<file path="src/rtl/wb_commit.sv">
`default_nettype none
// ============================================================================
// Module   : wb_commit
// Purpose  : Writeback/commit stage. Decodes the destination register and
//            data source of each accepted instruction, issues one registered
//            register-file write strobe per writing instruction, stalls on
//            loads whose data is not yet available, and counts retired writes.
// Revision : 1.0 - initial release
// ============================================================================
module wb_commit #(
    parameter int WIDTH = 16,
    parameter int CNT_W = 16
) (
    input  logic             clk,
    input  logic             rst,
    input  logic             in_valid,
    output logic             in_ready,
    input  logic [15:0]      instr,
    input  logic [WIDTH-1:0] pc_inc,
    input  logic [WIDTH-1:0] alu_out,
    input  logic [WIDTH-1:0] mem_out,
    input  logic             mem_done,
    output logic             wr_en,
    output logic [2:0]       wr_reg,
    output logic [WIDTH-1:0] wr_data,
    output logic [CNT_W-1:0] retire_cnt
);

    localparam logic [0:0] S_PASS     = 1'b0;
    localparam logic [0:0] S_WAIT_MEM = 1'b1;

    logic [0:0]       r_state;
    logic [0:0]       w_state_next;
    logic [4:0]       w_opcode;
    logic             w_accept;
    logic             w_writes;
    logic             w_is_ld;
    logic [2:0]       w_rd;
    logic [WIDTH-1:0] w_src_data;
    logic             w_do_write;
    logic [2:0]       w_wr_reg_next;
    logic [WIDTH-1:0] w_wr_data_next;
    logic             w_capture_rd;
    logic [2:0]       r_pend_rd;
    logic             r_wr_en;
    logic [2:0]       r_wr_reg;
    logic [WIDTH-1:0] r_wr_data;
    logic [CNT_W-1:0] r_retire_cnt;

    // The func field never changes the writeback decision in this stage.
    logic w_unused_func;
    assign w_unused_func = &{1'b0, instr[1:0]};

    assign w_opcode   = instr[15:11];
    assign in_ready   = (r_state == S_PASS);
    assign w_accept   = in_valid && in_ready;
    assign wr_en      = r_wr_en;
    assign wr_reg     = r_wr_reg;
    assign wr_data    = r_wr_data;
    assign retire_cnt = r_retire_cnt;

    // Decode: does this opcode write, which field names Rd, and where data comes from
    always_comb begin
        w_writes   = 1'b0;
        w_is_ld    = 1'b0;
        w_rd       = 3'd0;
        w_src_data = alu_out;
        case (w_opcode)
            5'b11011, 5'b11100, 5'b11101, 5'b11110, 5'b11111, 5'b11001: begin
                w_writes = 1'b1;
                w_rd     = instr[4:2];
            end
            5'b01000, 5'b01001, 5'b01010, 5'b01011,
            5'b10100, 5'b10101, 5'b10110, 5'b10111: begin
                w_writes = 1'b1;
                w_rd     = instr[7:5];
            end
            5'b10001: begin
                w_writes   = 1'b1;
                w_is_ld    = 1'b1;
                w_rd       = instr[7:5];
                w_src_data = mem_out;
            end
            5'b11000, 5'b10010, 5'b10011: begin
                w_writes = 1'b1;
                w_rd     = instr[10:8];
            end
            5'b00110, 5'b00111: begin
                w_writes   = 1'b1;
                w_rd       = 3'd7;
                w_src_data = pc_inc;
            end
            default: begin
                w_writes = 1'b0;
            end
        endcase
    end

    // State register
    always_ff @(posedge clk or posedge rst) begin
        if (rst) begin
            r_state <= S_PASS;
        end else begin
            r_state <= w_state_next;
        end
    end

    // Next state: a load without data parks the stage until mem_done
    always_comb begin
        w_state_next = r_state;
        case (r_state)
            S_PASS: begin
                if (w_accept && w_writes && w_is_ld && !mem_done) begin
                    w_state_next = S_WAIT_MEM;
                end
            end
            S_WAIT_MEM: begin
                if (mem_done) begin
                    w_state_next = S_PASS;
                end
            end
            default: begin
                w_state_next = S_PASS;
            end
        endcase
    end

    // Output decode: what gets written on the next cycle, and when to hold Rd
    always_comb begin
        w_do_write     = 1'b0;
        w_wr_reg_next  = w_rd;
        w_wr_data_next = w_src_data;
        w_capture_rd   = 1'b0;
        case (r_state)
            S_PASS: begin
                if (w_accept && w_writes) begin
                    if (!w_is_ld || mem_done) begin
                        w_do_write = 1'b1;
                    end else begin
                        w_capture_rd = 1'b1;
                    end
                end
            end
            S_WAIT_MEM: begin
                w_wr_reg_next  = r_pend_rd;
                w_wr_data_next = mem_out;
                w_do_write     = mem_done;
            end
            default: begin
                w_do_write = 1'b0;
            end
        endcase
    end

    // Write port and retire counter; wr_reg/wr_data hold between writes
    always_ff @(posedge clk or posedge rst) begin
        if (rst) begin
            r_wr_en      <= 1'b0;
            r_wr_reg     <= 3'd0;
            r_wr_data    <= '0;
            r_retire_cnt <= '0;
            r_pend_rd    <= 3'd0;
        end else begin
            r_wr_en <= w_do_write;
            if (w_do_write) begin
                r_wr_reg     <= w_wr_reg_next;
                r_wr_data    <= w_wr_data_next;
                r_retire_cnt <= r_retire_cnt + 1'b1;
            end
            if (w_capture_rd) begin
                r_pend_rd <= w_rd;
            end
        end
    end

endmodule
`default_nettype wire

</file>
<file path="config.mk">
export PLATFORM = ihp-sg13g2
export DESIGN_NAME = wb_commit
export DESIGN_NICKNAME = d
export VERILOG_FILES = /design/src/rtl/wb_commit.sv
export SDC_FILE = /design/constraint.sdc
export NUM_CORES = 1
export LEC_CHECK = 0
export ABC_AREA = 1
export CAP_MARGIN = 20
export CORE_UTILIZATION = 45
export CTS_CLUSTER_DIAMETER = 30
export CTS_CLUSTER_SIZE = 8
export DETAILED_ROUTE_END_ITERATION = 8
export DONT_BUFFER_PORTS = 1
export HOLD_SLACK_MARGIN = 0.03
export PLACE_DENSITY = 0.58
export SYNTH_ARGS = -nofsm -noshare
export SYNTH_HDL_FRONTEND = slang
export SYNTH_SLANG_ARGS = --single-unit
export TNS_END_PERCENT = 10
</file>
<file path="constraint.sdc">
create_clock -name clk -period 3 [get_ports clk]
set_clock_uncertainty 0.05 [all_clocks]
set_input_delay 0 -clock clk [delete_from_list [all_inputs] [get_ports clk]]
set_output_delay 0 -clock clk [all_outputs]
set_load 0.005 [all_outputs]
</file>
==> results.py, run 1 <==
metrics = {
    "timing": {
        "tns_ns": 0,
        "tightest_slew_ns": 0.254,
        "report.final.slew_viol_count": 0,
        "fin_crit_ns": 1.61,
        "max_freq_mhz": 623,
        "rsz0062_at_grt": "no",
        "setup_violations": 0,
        "fin_ws_ns": 1.39,
        "slew_headroom_pct": 89.9,
        "drv_fanout": 0,
        "final.period_utilization_pct": 53.5,
        "hold_viol": 0,
    },
    "routing": {
        "drc": 0,
        "drt-pass1-iter-count": 4,
        "wl_metal3_um": 3590,
        "wl_per_cell_um": 25.2,
        "wl_metal2_um": 4740,
        "vias": 1895,
        "drt_first_iter_violations": 118,
        "dr_wl_metal4_um": 56,
        "finalWirelength_um": 8390,
        "viasPerCell": 5.69,
        "ant_nets": 0,
    },
    "cts": {
        "clockBufferDepth": 2,
        "cts-root-buf": "buf_4",
        "clock_latency_ns": 0.22,
        "postCtsHoldBufs": 45,
        "ctsResizeCount": 0,
        "clk_pin_slew_worst_paths_ns": 0.04,
        "htree_levels": 3,
        "cts_inserted_buffers": 9,
        "postCtsSetupBuffers": 0,
        "cts_tree": "done",
        "cts.sinks": 40,
    },
    "finish": {
        "final_area_mm2": 0.00489,
        "drive_gt1_share_pct": 8.41,
        "antenna_cells": 0,
        "layout.nets": 403,
        "fill_cells": 465,
        "syn2layout_area_growth_pct": 23.7,
        "fin_util_pct": 57.9,
    },
    "power_and_ir_drop": {
        "p_leak_nw": 253,
        "power_mw": 1.29,
        "ir_worst_vdd_v": 0.00148,
        "powerDensity_mw_per_mm2": 264,
    },
    "placed_design": {
        "dpl.hpwl_um": 6600,
        "port_buffers": 0,
        "place_congestion": 0.553,
        "dp_worst_setup_slack_ns": 1.51,
        "placed_cell_area_mm2": 0.00403,
    },
    "global_route": {
        "grt_pass1_wl_um": 13100,
        "grt_pass1_vias": 2006,
        "grt_use_total_pct": 7.12,
        "overflow": 0,
        "antenna_found_initial": 0,
        "grt_max_degree": 9,
    },
    "die": {
        "taps": 0,
        "die_x_um": 129,
        "coreArea_mm2": 0.00845,
        "die_area_mm2": 0.0166,
        "dieHeight_um": 129,
        "start_util_pct": 46.8,
        "rows": 24,
        "ioPinCount": 105,
    },
    "synth": {
        "synthCells": 268,
        "synth_area_per_cell_um2": 14.8,
        "synth_top_area_cell": "dfrbpq_1",
        "synth_warnings": 1,
        "yosys-top-cells-area": "dfrbpq_1, nand2_1, a21oi_1, nor2_1, inv_1",
        "ys_seq_area_share_pct": 49.5,
        "synth_cell_types": 24,
        "syn_area_mm2": 0.00396,
        "synth-seq-cells": 40,
        "yosysTopAreaCellShare_pct": 49.5,
        "syn-num-nets": 336,
    },
    "setup_path": {
        "crit_top_cell": "buf_1",
        "cp_max_fo": 8,
        "path_buf_inv": 5,
        "start_kind": "flip-flop",
        "critPathCaptureType": "flip-flop",
        "slowest_stage": "dlygate4sd3_1",
        "crit_chain": "inv_1 > buf_1 > buf_1 > buf_1 > a22oi_1 > dlygate4sd3_1 > a21oi_1",
        "required_ns": 3.05,
        "arrival_ns": 1.65,
        "crit_family": "buffers and inverters",
        "critical-path-max-stage-delay_ns": 0.40,
        "crit_type": "reg -> reg",
    },
    "status": {
        "status": "finished, final reports clean",
    },
    "hold_path": {
        "hold_class": "in -> reg",
    },
    "flow_run": {
        "max-cap-violations": 0,
    },
}
-- where the power goes --
group | switching (mW) | internal (mW)
clock network | 0.108 | 0.110
registers | 0.0632 | 0.844
logic | 0.0749 | 0.0932
-- worst reg2reg max path, delay by kind of cell, from the launching register on --
kind                   cells  stage delay, ns
AO/OA/AOI/OAI              2            0.16
buffers and inverters      5            1.04
flip-flops                 1            0.23
-- per-layer routing --
layer / vias up / part of all wire, % / track usage (%)
Metal5: - / 0 / 0
Metal4: 0 / 0.67 / 0
Metal3: 17 / 43 / 10.5
Metal2: 835 / 57 / 19.0
Metal1: 1043 / - / -
-- cell families after synthesis --
group / after synthesis / synth area share, %
xor gates and xnor gates: 13 / 4.77
AOI/OAI and AO/OA: 60 / 14.5
and+or+nand+nor: 104 / 22.2
muxes: 3 / 1.38
buffers and inverters: 48 / 7.61
DFF: 40 / 49.5
-- area by class of cell --
| cell class | count | area [µm²] | area share, % |
|---|---|---|---|
| flip-flops and latches | 40 | 1960 | 40.0 |
| inverters | 37 | 212 | 4.34 |
| repair buffers | 67 | 894 | 18.3 |
| clock buffers | 9 | 131 | 2.67 |
| multi-input cells | 180 | 1700 | 34.7 |
-- placed cells by master, fill, tap and decap left out --
cell type       n
mux2_1          3
nor3_1          2
inv_2           3
buf_1          22
nor2_2          5
and2_1          3
xor2_1          3
dfrbpq_1       40
and3_1          1
nor2_1         29
nand3_1         5
xnor2_1        10
o21ai_1        17
nor2b_1         2
nand4_1         7
nor2b_2         1
a21oi_1        27
inv_1          33
nor3_2          3
a22oi_1        16
nand2_2         6
inv_4           1
buf_4           9
nand2_1        40
dlygate4sd3_1  45
-- through the flow --
| step | std cells | hold slack (ns) |
|---|---|---|
| after floorplan | 268 | 0.0620 |
| after global placement | 279 | 0.0703 |
| after detailed placement | 279 | 0.0710 |
| after CTS | 333 | 0.0552 |
| after global routing | 333 | 0.0617 |
| final | 333 | 0.0601 |
-- path summary, 6_finish.rpt --
kind,start,endpoint,slack (ns),depth (start not counted)
max reg2reg,r_state,wr_data[7],1.39,7
max,r_state,wr_data[7],1.39,7
max in group asynchronous,rst,wr_data[5],1.86,5
min reg2reg,retire_cnt[15],retire_cnt[15],0.25,1
min,instr[9],wr_reg[1],0.06,5
min in group asynchronous,rst,retire_cnt[1],0.32,2
-- cell usage after synthesis (all sizes together) --
master and n:
buf 11, nand4 7, a21oi 27, nand3 5
nand2 46, and3 1, xor2 3, dfrbpq 40
nor2 34, inv 37, o21ai 17, nor3 5
a22oi 16, nor2b 3, mux2 3, and2 3
xnor2 10
Note: power is estimated with default switching activity, not from simulation.
==> run 2: changes to the inputs <==
--- a/config.mk
+++ b/config.mk
@@ -5,7 +5,7 @@
 export SDC_FILE = /design/constraint.sdc
 export NUM_CORES = 1
 export LEC_CHECK = 0
-export ABC_AREA = 1
+export ABC_AREA = 0
 export CAP_MARGIN = 20
 export CORE_UTILIZATION = 45
 export CTS_CLUSTER_DIAMETER = 30
@@ -13,7 +13,7 @@
 export DETAILED_ROUTE_END_ITERATION = 8
 export DONT_BUFFER_PORTS = 1
 export HOLD_SLACK_MARGIN = 0.03
-export PLACE_DENSITY = 0.58
+export PLACE_DENSITY = 0.57
 export SYNTH_ARGS = -nofsm -noshare
 export SYNTH_HDL_FRONTEND = slang
 export SYNTH_SLANG_ARGS = --single-unit
==> constraint.sdc (replaced) <==
create_clock -name clk -period 1.5 [get_ports clk]
set_clock_uncertainty 0.05 [all_clocks]
set_input_delay 0 -clock clk [delete_from_list [all_inputs] [get_ports clk]]
set_output_delay 0 -clock clk [all_outputs]
set_load 0.005 [all_outputs]
==> run 2 against run 1 <==
  * Synthesized area is 10% higher
  * Critical endpoint is now r_pend_rd[2]
  * Critical path depth is 2 lower
  * Highest routed layer unchanged
  * Worst hold slack worse by 0.015 ns
  * Largest cell class is now multi-input gates
  * Fmax is 16% higher
  * Global-route usage is 1.5 points higher
  * Sequential power is 110% higher
  * Routed wire length is 29% higher
  * Die area is 7.5% higher
  * Non-clock buffer count is 26 higher
  * Sequential share of layout area is 4.9 points lower
  * Register-to-register slack worse by 1.3 ns
==> results.py, run 2 <==
metrics = {
    "status": {
        "status": "finished, final reports clean",
    },
    "synth": {
        "synth-seq-cells": 40,
        "synth_warnings": 1,
        "syn-num-nets": 360,
        "synth.most_common_cell": "dfrbpq_1",
        "yosys-top-cells-area": "dfrbpq_1, a21o_1, a21oi_1, o21ai_1, nand2_1",
        "synth_top_area_cell": "dfrbpq_1",
        "synth_comb_area_leader": "compound AO/OA/AOI/OAI gates",
        "yosysTopAreaCellShare_pct": 44.9,
        "synth_simple_gate_area_share_pct": 20.4,
        "synth_xor_area_share_pct": 5.32,
        "synth_cell_types": 30,
        "synthCells": 292,
        "synth_area_per_cell_um2": 15.0,
        "synth_compound_area_share_pct": 21.2,
        "synth_common_cells": "dfrbpq_1, inv_1, nand2_1",
        "ys_seq_area_share_pct": 44.9,
        "muxShareOfSynthArea_pct": 0.416,
        "synth_ff_type": "dfrbpq_1",
        "syn_area_mm2": 0.00437,
    },
    "die": {
        "ioPinCount": 105,
        "rows": 25,
        "coreArea_mm2": 0.00925,
        "die_x_um": 134,
        "taps": 0,
        "die_area_mm2": 0.0178,
        "start_util_pct": 47.2,
        "dieHeight_um": 134,
    },
    "routing": {
        "wl_per_cell_um": 29.1,
        "ant_nets": 0,
        "drt-pass1-iter-count": 4,
        "drt_first_iter_violations": 186,
        "finalWirelength_um": 10800,
        "drc": 0,
        "viasPerCell": 6.26,
        "vias": 2327,
    },
    "power_and_ir_drop": {
        "pwr-share-clk_pct": 16.6,
        "sequentialPowerShare_pct": 66.6,
        "powerDensity_mw_per_mm2": 503,
        "p_sw_mw": 0.594,
        "intPower_mw": 2.21,
        "swShare_pct": 21.2,
        "p_leak_nw": 272,
        "power_frac_comb_pct": 16.8,
        "ir_worst_vdd_v": 0.00497,
    },
    "cts": {
        "cts.sinks": 40,
        "clockBufferDepth": 2,
        "cts_inserted_buffers": 9,
        "htree_levels": 3,
        "cts_tree": "done",
        "clk_pin_slew_worst_paths_ns": 0.05,
        "postCtsSetupBuffers": 0,
        "clock_latency_ns": 0.23,
        "cts-root-buf": "buf_4",
    },
    "setup_path": {
        "crit_cells": 5,
        "endpoint": "r_pend_rd[2]",
        "arrival_ns": 1.44,
        "crit_family": "buffers and inverters",
        "crit_type": "reg -> reg",
        "cp_max_fo": 7,
        "critPathCaptureType": "flip-flop",
        "path_buf_inv": 2,
        "reg2reg_depth": 5,
        "required_ns": 1.56,
        "r2r_start": "r_state",
        "start_kind": "flip-flop",
        "reg2reg_slack_ns": 0.12,
        "critical-path-max-stage-delay_ns": 0.48,
        "worstSetupStartpoint": "r_state",
        "slowest_stage": "dlygate4sd3_1",
        "crit_chain": "buf_1 > nor2_1 > nand3_1 > dlygate4sd3_1 > a21oi_1",
        "reg2reg_to": "r_pend_rd[2]",
    },
    "timing": {
        "fin_crit_ns": 1.38,
        "hold_viol": 0,
        "tns_ns": 0,
        "holdWs_ns": 0.0453,
        "slew_headroom_pct": 84.5,
        "final.period_utilization_pct": 92.0,
        "max_freq_mhz": 725,
        "tightest_slew_ns": 0.389,
        "report.final.slew_viol_count": 0,
        "setup_violations": 0,
        "rsz0062_at_grt": "no",
        "drv_fanout": 0,
    },
    "finish": {
        "fin_util_pct": 60.2,
        "fill_cells": 476,
        "syn2layout_area_growth_pct": 27.6,
        "drive_gt1_share_pct": 3.76,
        "final_cell_mix": "dlygate4sd3_1, dfrbpq_1, inv_1, nand2_1, buf_1",
        "layout_commonest_cell": "dlygate4sd3_1",
        "layout.nets": 442,
        "antenna_cells": 0,
    },
    "global_route": {
        "use_metal2_pct": 21.7,
        "top_usage_layer": "Metal2",
        "grt_util_metal3_pct": 13.6,
        "overflow": 0,
        "grt_pass1_vias": 2353,
        "antenna_found_initial": 0,
        "grt_max_degree": 27,
        "grt_pass1_wl_um": 16500,
        "grt_use_total_pct": 8.59,
        "metal4_usage_pct": 0,
    },
    "flow_run": {
        "max-cap-violations": 0,
    },
    "placed_design": {
        "dpl.hpwl_um": 7720,
        "place_congestion": 0.542,
        "port_buffers": 0,
    },
    "hold_path": {
        "whs_path_depth": 3,
        "hold_class": "in -> reg",
    },
}
[run 2: how the worst min path moves through the flow]
stage | from | to | slack, ns
5_1_grt | instr[2] | wr_reg[0] | 0.04
3_5_place_dp | mem_done | r_state | 0.02
3_3_place_gp | mem_done | r_state | 0.03
4_1_cts | instr[2] | wr_reg[0] | 0.03
6_report | instr[2] | wr_reg[0] | 0.05
2_1_floorplan | in_valid | r_state | 0.07
[run 2: layout make-up]
class / count / area, µm² / share of cell area, %
Multi-Input combinational cell: 203 / 2060 / 37.0
Sequential cell: 40 / 1960 / 35.2
Timing Repair Buffer: 93 / 1270 / 22.8
Inverter: 27 / 147 / 2.64
Clock buffer: 9 / 131 / 2.34
[run 2: metal layers]
layer	part of all wire [%]	wire, µm
Metal5	0	0
Metal2	51	5540
Metal4	3.6	389
Metal3	45	4890
[run 2: power by group through the flow]
stage,logic [mW],registers (mW),clock network [mW]
5_1_grt,0.523,1.90,0.522
3_3_place_gp,0.350,1.90,0
4_1_cts,0.467,1.88,0.476
2_1_floorplan,0.301,1.84,0
6_report,0.470,1.87,0.467
3_5_place_dp,0.357,1.90,0
[run 2: tightest hold or removal path, cell delays in order]
cell	delay, ns
a221oi_1	0.11
a221oi_1	0.09
a21o_1	0.08
[run 2: cell families (layout without fill, tap and decap cells)]
logic type                after synthesis  count (layout)
AOI/OAI and AO/OA                      87              87
muxes                                   1               1
buffers and inverters                  49             129
and+or+nand+nor                        99              99
DFF                                    40              40
xor gates and xnor gates               16              16
[run 2: per-stage QoR]
step                      setup slack [ns]  total power, mW  std cells  area [µm²]
after floorplan                      0.302             2.14        292        4370
after global placement               0.147             2.25        297        4380
after detailed placement             0.141             2.25        297        4380
after CTS                           0.0123             2.83        370        5550
after global routing                0.0257             2.95        372        5570
final                                0.121             2.81        372        5570
[run 2: what timing repair did]
item                                   in CTS  in global routing
hold buffers                               64                  0
setup endpoints to repair                   0                 26
endpoints found under the hold margin      27                  0
resized for setup                           0                  2
==> run 3: changes to the inputs <==
==> constraint.sdc (replaced) <==
create_clock -name clk -period 1.4 [get_ports clk]
set_clock_uncertainty 0.05 [all_clocks]
set_input_delay 0 -clock clk [delete_from_list [all_inputs] [get_ports clk]]
set_output_delay 0 -clock clk [all_outputs]
set_load 0.005 [all_outputs]
==> run 3 against run 2 <==
  * Cell count rose by 2.2%
  * Largest power group unchanged
  * Count of clock-buffer cells in the layout did not move
  * Worst hold slack improved by 0.0080 ns
  * Routed wire length rose by 6.5%
  * Die area did not move
  * Critical endpoint is now retire_cnt[14]
  * Critical path type unchanged
==> results.py, run 3 (synthesis results as in run 2) <==
metrics = {
    "status": {
        "status": "finished, final reports clean",
    },
    "timing": {
        "hold_viol": 0,
        "fin_crit_ns": 1.34,
        "max_freq_mhz": 745,
        "fin_ws_ns": 0.0582,
        "final.period_utilization_pct": 95.8,
        "report.final.slew_viol_count": 0,
        "tns_ns": 0,
        "tightest_slew_ns": 0.395,
        "drv_fanout": 0,
        "slew_headroom_pct": 84.2,
        "rsz0062_at_grt": "yes",
        "setup_violations": 0,
    },
    "finish": {
        "layout.nets": 450,
        "syn2layout_area_growth_pct": 30.1,
        "layout_commonest_cell": "dlygate4sd3_1",
        "final_cell_mix": "dlygate4sd3_1, dfrbpq_1, inv_1, nand2_1, buf_1",
        "final_area_mm2": 0.00568,
        "fill_cells": 484,
        "multiInputGateArea_mm2": 0.00208,
        "drive_gt1_share_pct": 5.00,
        "regArea_mm2": 0.00196,
        "antenna_cells": 0,
    },
    "setup_path": {
        "critical-path-max-stage-delay_ns": 0.24,
        "arrival_ns": 1.40,
        "crit_type": "reg -> reg",
        "path_buf_inv": 0,
        "critPathCaptureType": "flip-flop",
        "slowest_stage": "nand3_1",
        "crit_family": "simple AND/OR/NAND/NOR gates",
        "required_ns": 1.45,
        "cp_max_fo": 6,
        "crit_chain": "and4_1 > and3_2 > nand3_1 > nor4_1 > xor2_1",
        "start_kind": "flip-flop",
    },
    "global_route": {
        "overflow": 0,
        "top_usage_layer": "Metal2",
        "grt_use_total_pct": 9.07,
        "grt_pass1_wl_um": 17600,
        "antenna_found_initial": 0,
        "use_metal2_pct": 24.1,
        "grt_pass1_vias": 2434,
        "grt_util_metal3_pct": 13.5,
        "grt_max_degree": 27,
        "metal4_usage_pct": 0,
    },
    "cts": {
        "htree_levels": 3,
        "clk_pin_slew_worst_paths_ns": 0.04,
        "clock_latency_ns": 0.23,
        "cts_inserted_buffers": 9,
        "clockBufferDepth": 2,
        "cts.sinks": 40,
        "cts-root-buf": "buf_4",
        "cts_tree": "done",
    },
    "die": {
        "die_x_um": 134,
        "start_util_pct": 47.2,
        "taps": 0,
        "die_area_mm2": 0.0178,
        "rows": 25,
        "coreArea_mm2": 0.00925,
        "ioPinCount": 105,
        "dieHeight_um": 134,
    },
    "power_and_ir_drop": {
        "powerDensity_mw_per_mm2": 536,
        "ir_worst_vdd_v": 0.00513,
        "p_leak_nw": 263,
        "power_mw": 3.05,
    },
    "placed_design": {
        "dp_worst_setup_slack_ns": 0.117,
        "port_buffers": 0,
        "place_congestion": 0.529,
        "dpl.hpwl_um": 7830,
        "placed_cell_area_mm2": 0.00442,
    },
    "routing": {
        "vias": 2429,
        "ant_nets": 0,
        "drt_first_iter_violations": 137,
        "finalWirelength_um": 11500,
        "drt-pass1-iter-count": 4,
        "viasPerCell": 6.39,
        "drc": 0,
        "wl_per_cell_um": 30.3,
    },
    "hold_path": {
        "hold_class": "in -> reg",
    },
    "flow_run": {
        "max-cap-violations": 0,
    },
}
run 3: report_power, final:
group	internal, mW	switching [mW]
combinational	0.315	0.260
sequential	1.85	0.133
clock	0.236	0.259
run 3: final timing paths:
kind                                start             end  slack, ns  cells after the start
setup / recovery            retire_cnt[3]  retire_cnt[14]       0.06                      5
hold / removal                  instr[15]    r_pend_rd[1]       0.05                      4
setup reg to reg            retire_cnt[3]  retire_cnt[14]       0.06                      5
hold reg to reg            retire_cnt[15]  retire_cnt[15]       0.24                      1
max in group asynchronous             rst       wr_reg[1]       0.51                      4
min in group asynchronous             rst   retire_cnt[1]       0.36                      2
run 3: layout make-up:
| cell class | count | share of cell area (%) |
|---|---|---|
| multi-input cells | 203 | 36.5 |
| flip-flops and latches | 40 | 34.5 |
| repair buffers | 101 | 24.1 |
| inverters | 27 | 2.59 |
| clock buffers | 9 | 2.30 |
run 3: what timing repair did:
action / in CTS / in global routing
setup buffers: 0 / 0
endpoints found under the setup margin: 0 / 2
hold buffers: 67 / 0
endpoints found under the hold margin: 27 / 0
gates resized for setup: 0 / 2
run 3: metrics by stage:
step | hold WS [ns] | instances | utilization, %
after detailed placement | 0.0237 | 301 | 47.8
after global placement | 0.0271 | 301 | 47.8
final | 0.0534 | 380 | 61.4
after global routing | 0.0506 | 380 | 61.4
after floorplan | 0.0696 | 292 | -
after CTS | 0.0353 | 377 | 61.0
run 3: worst register-to-register path, stage delays in order, from the launching register on:
cell and delay [ns]:
dfrbpq_1 0.19, and4_1 0.19, and3_2 0.17, nand3_1 0.24, nor4_1 0.24, xor2_1 0.14
run 3: layer usage:
metal   vias to the layer above  routed length, µm
Metal5                        -                  0
Metal4                        0                326
Metal3                       72               4970
Metal2                     1147               6240
Metal1                     1210                  -
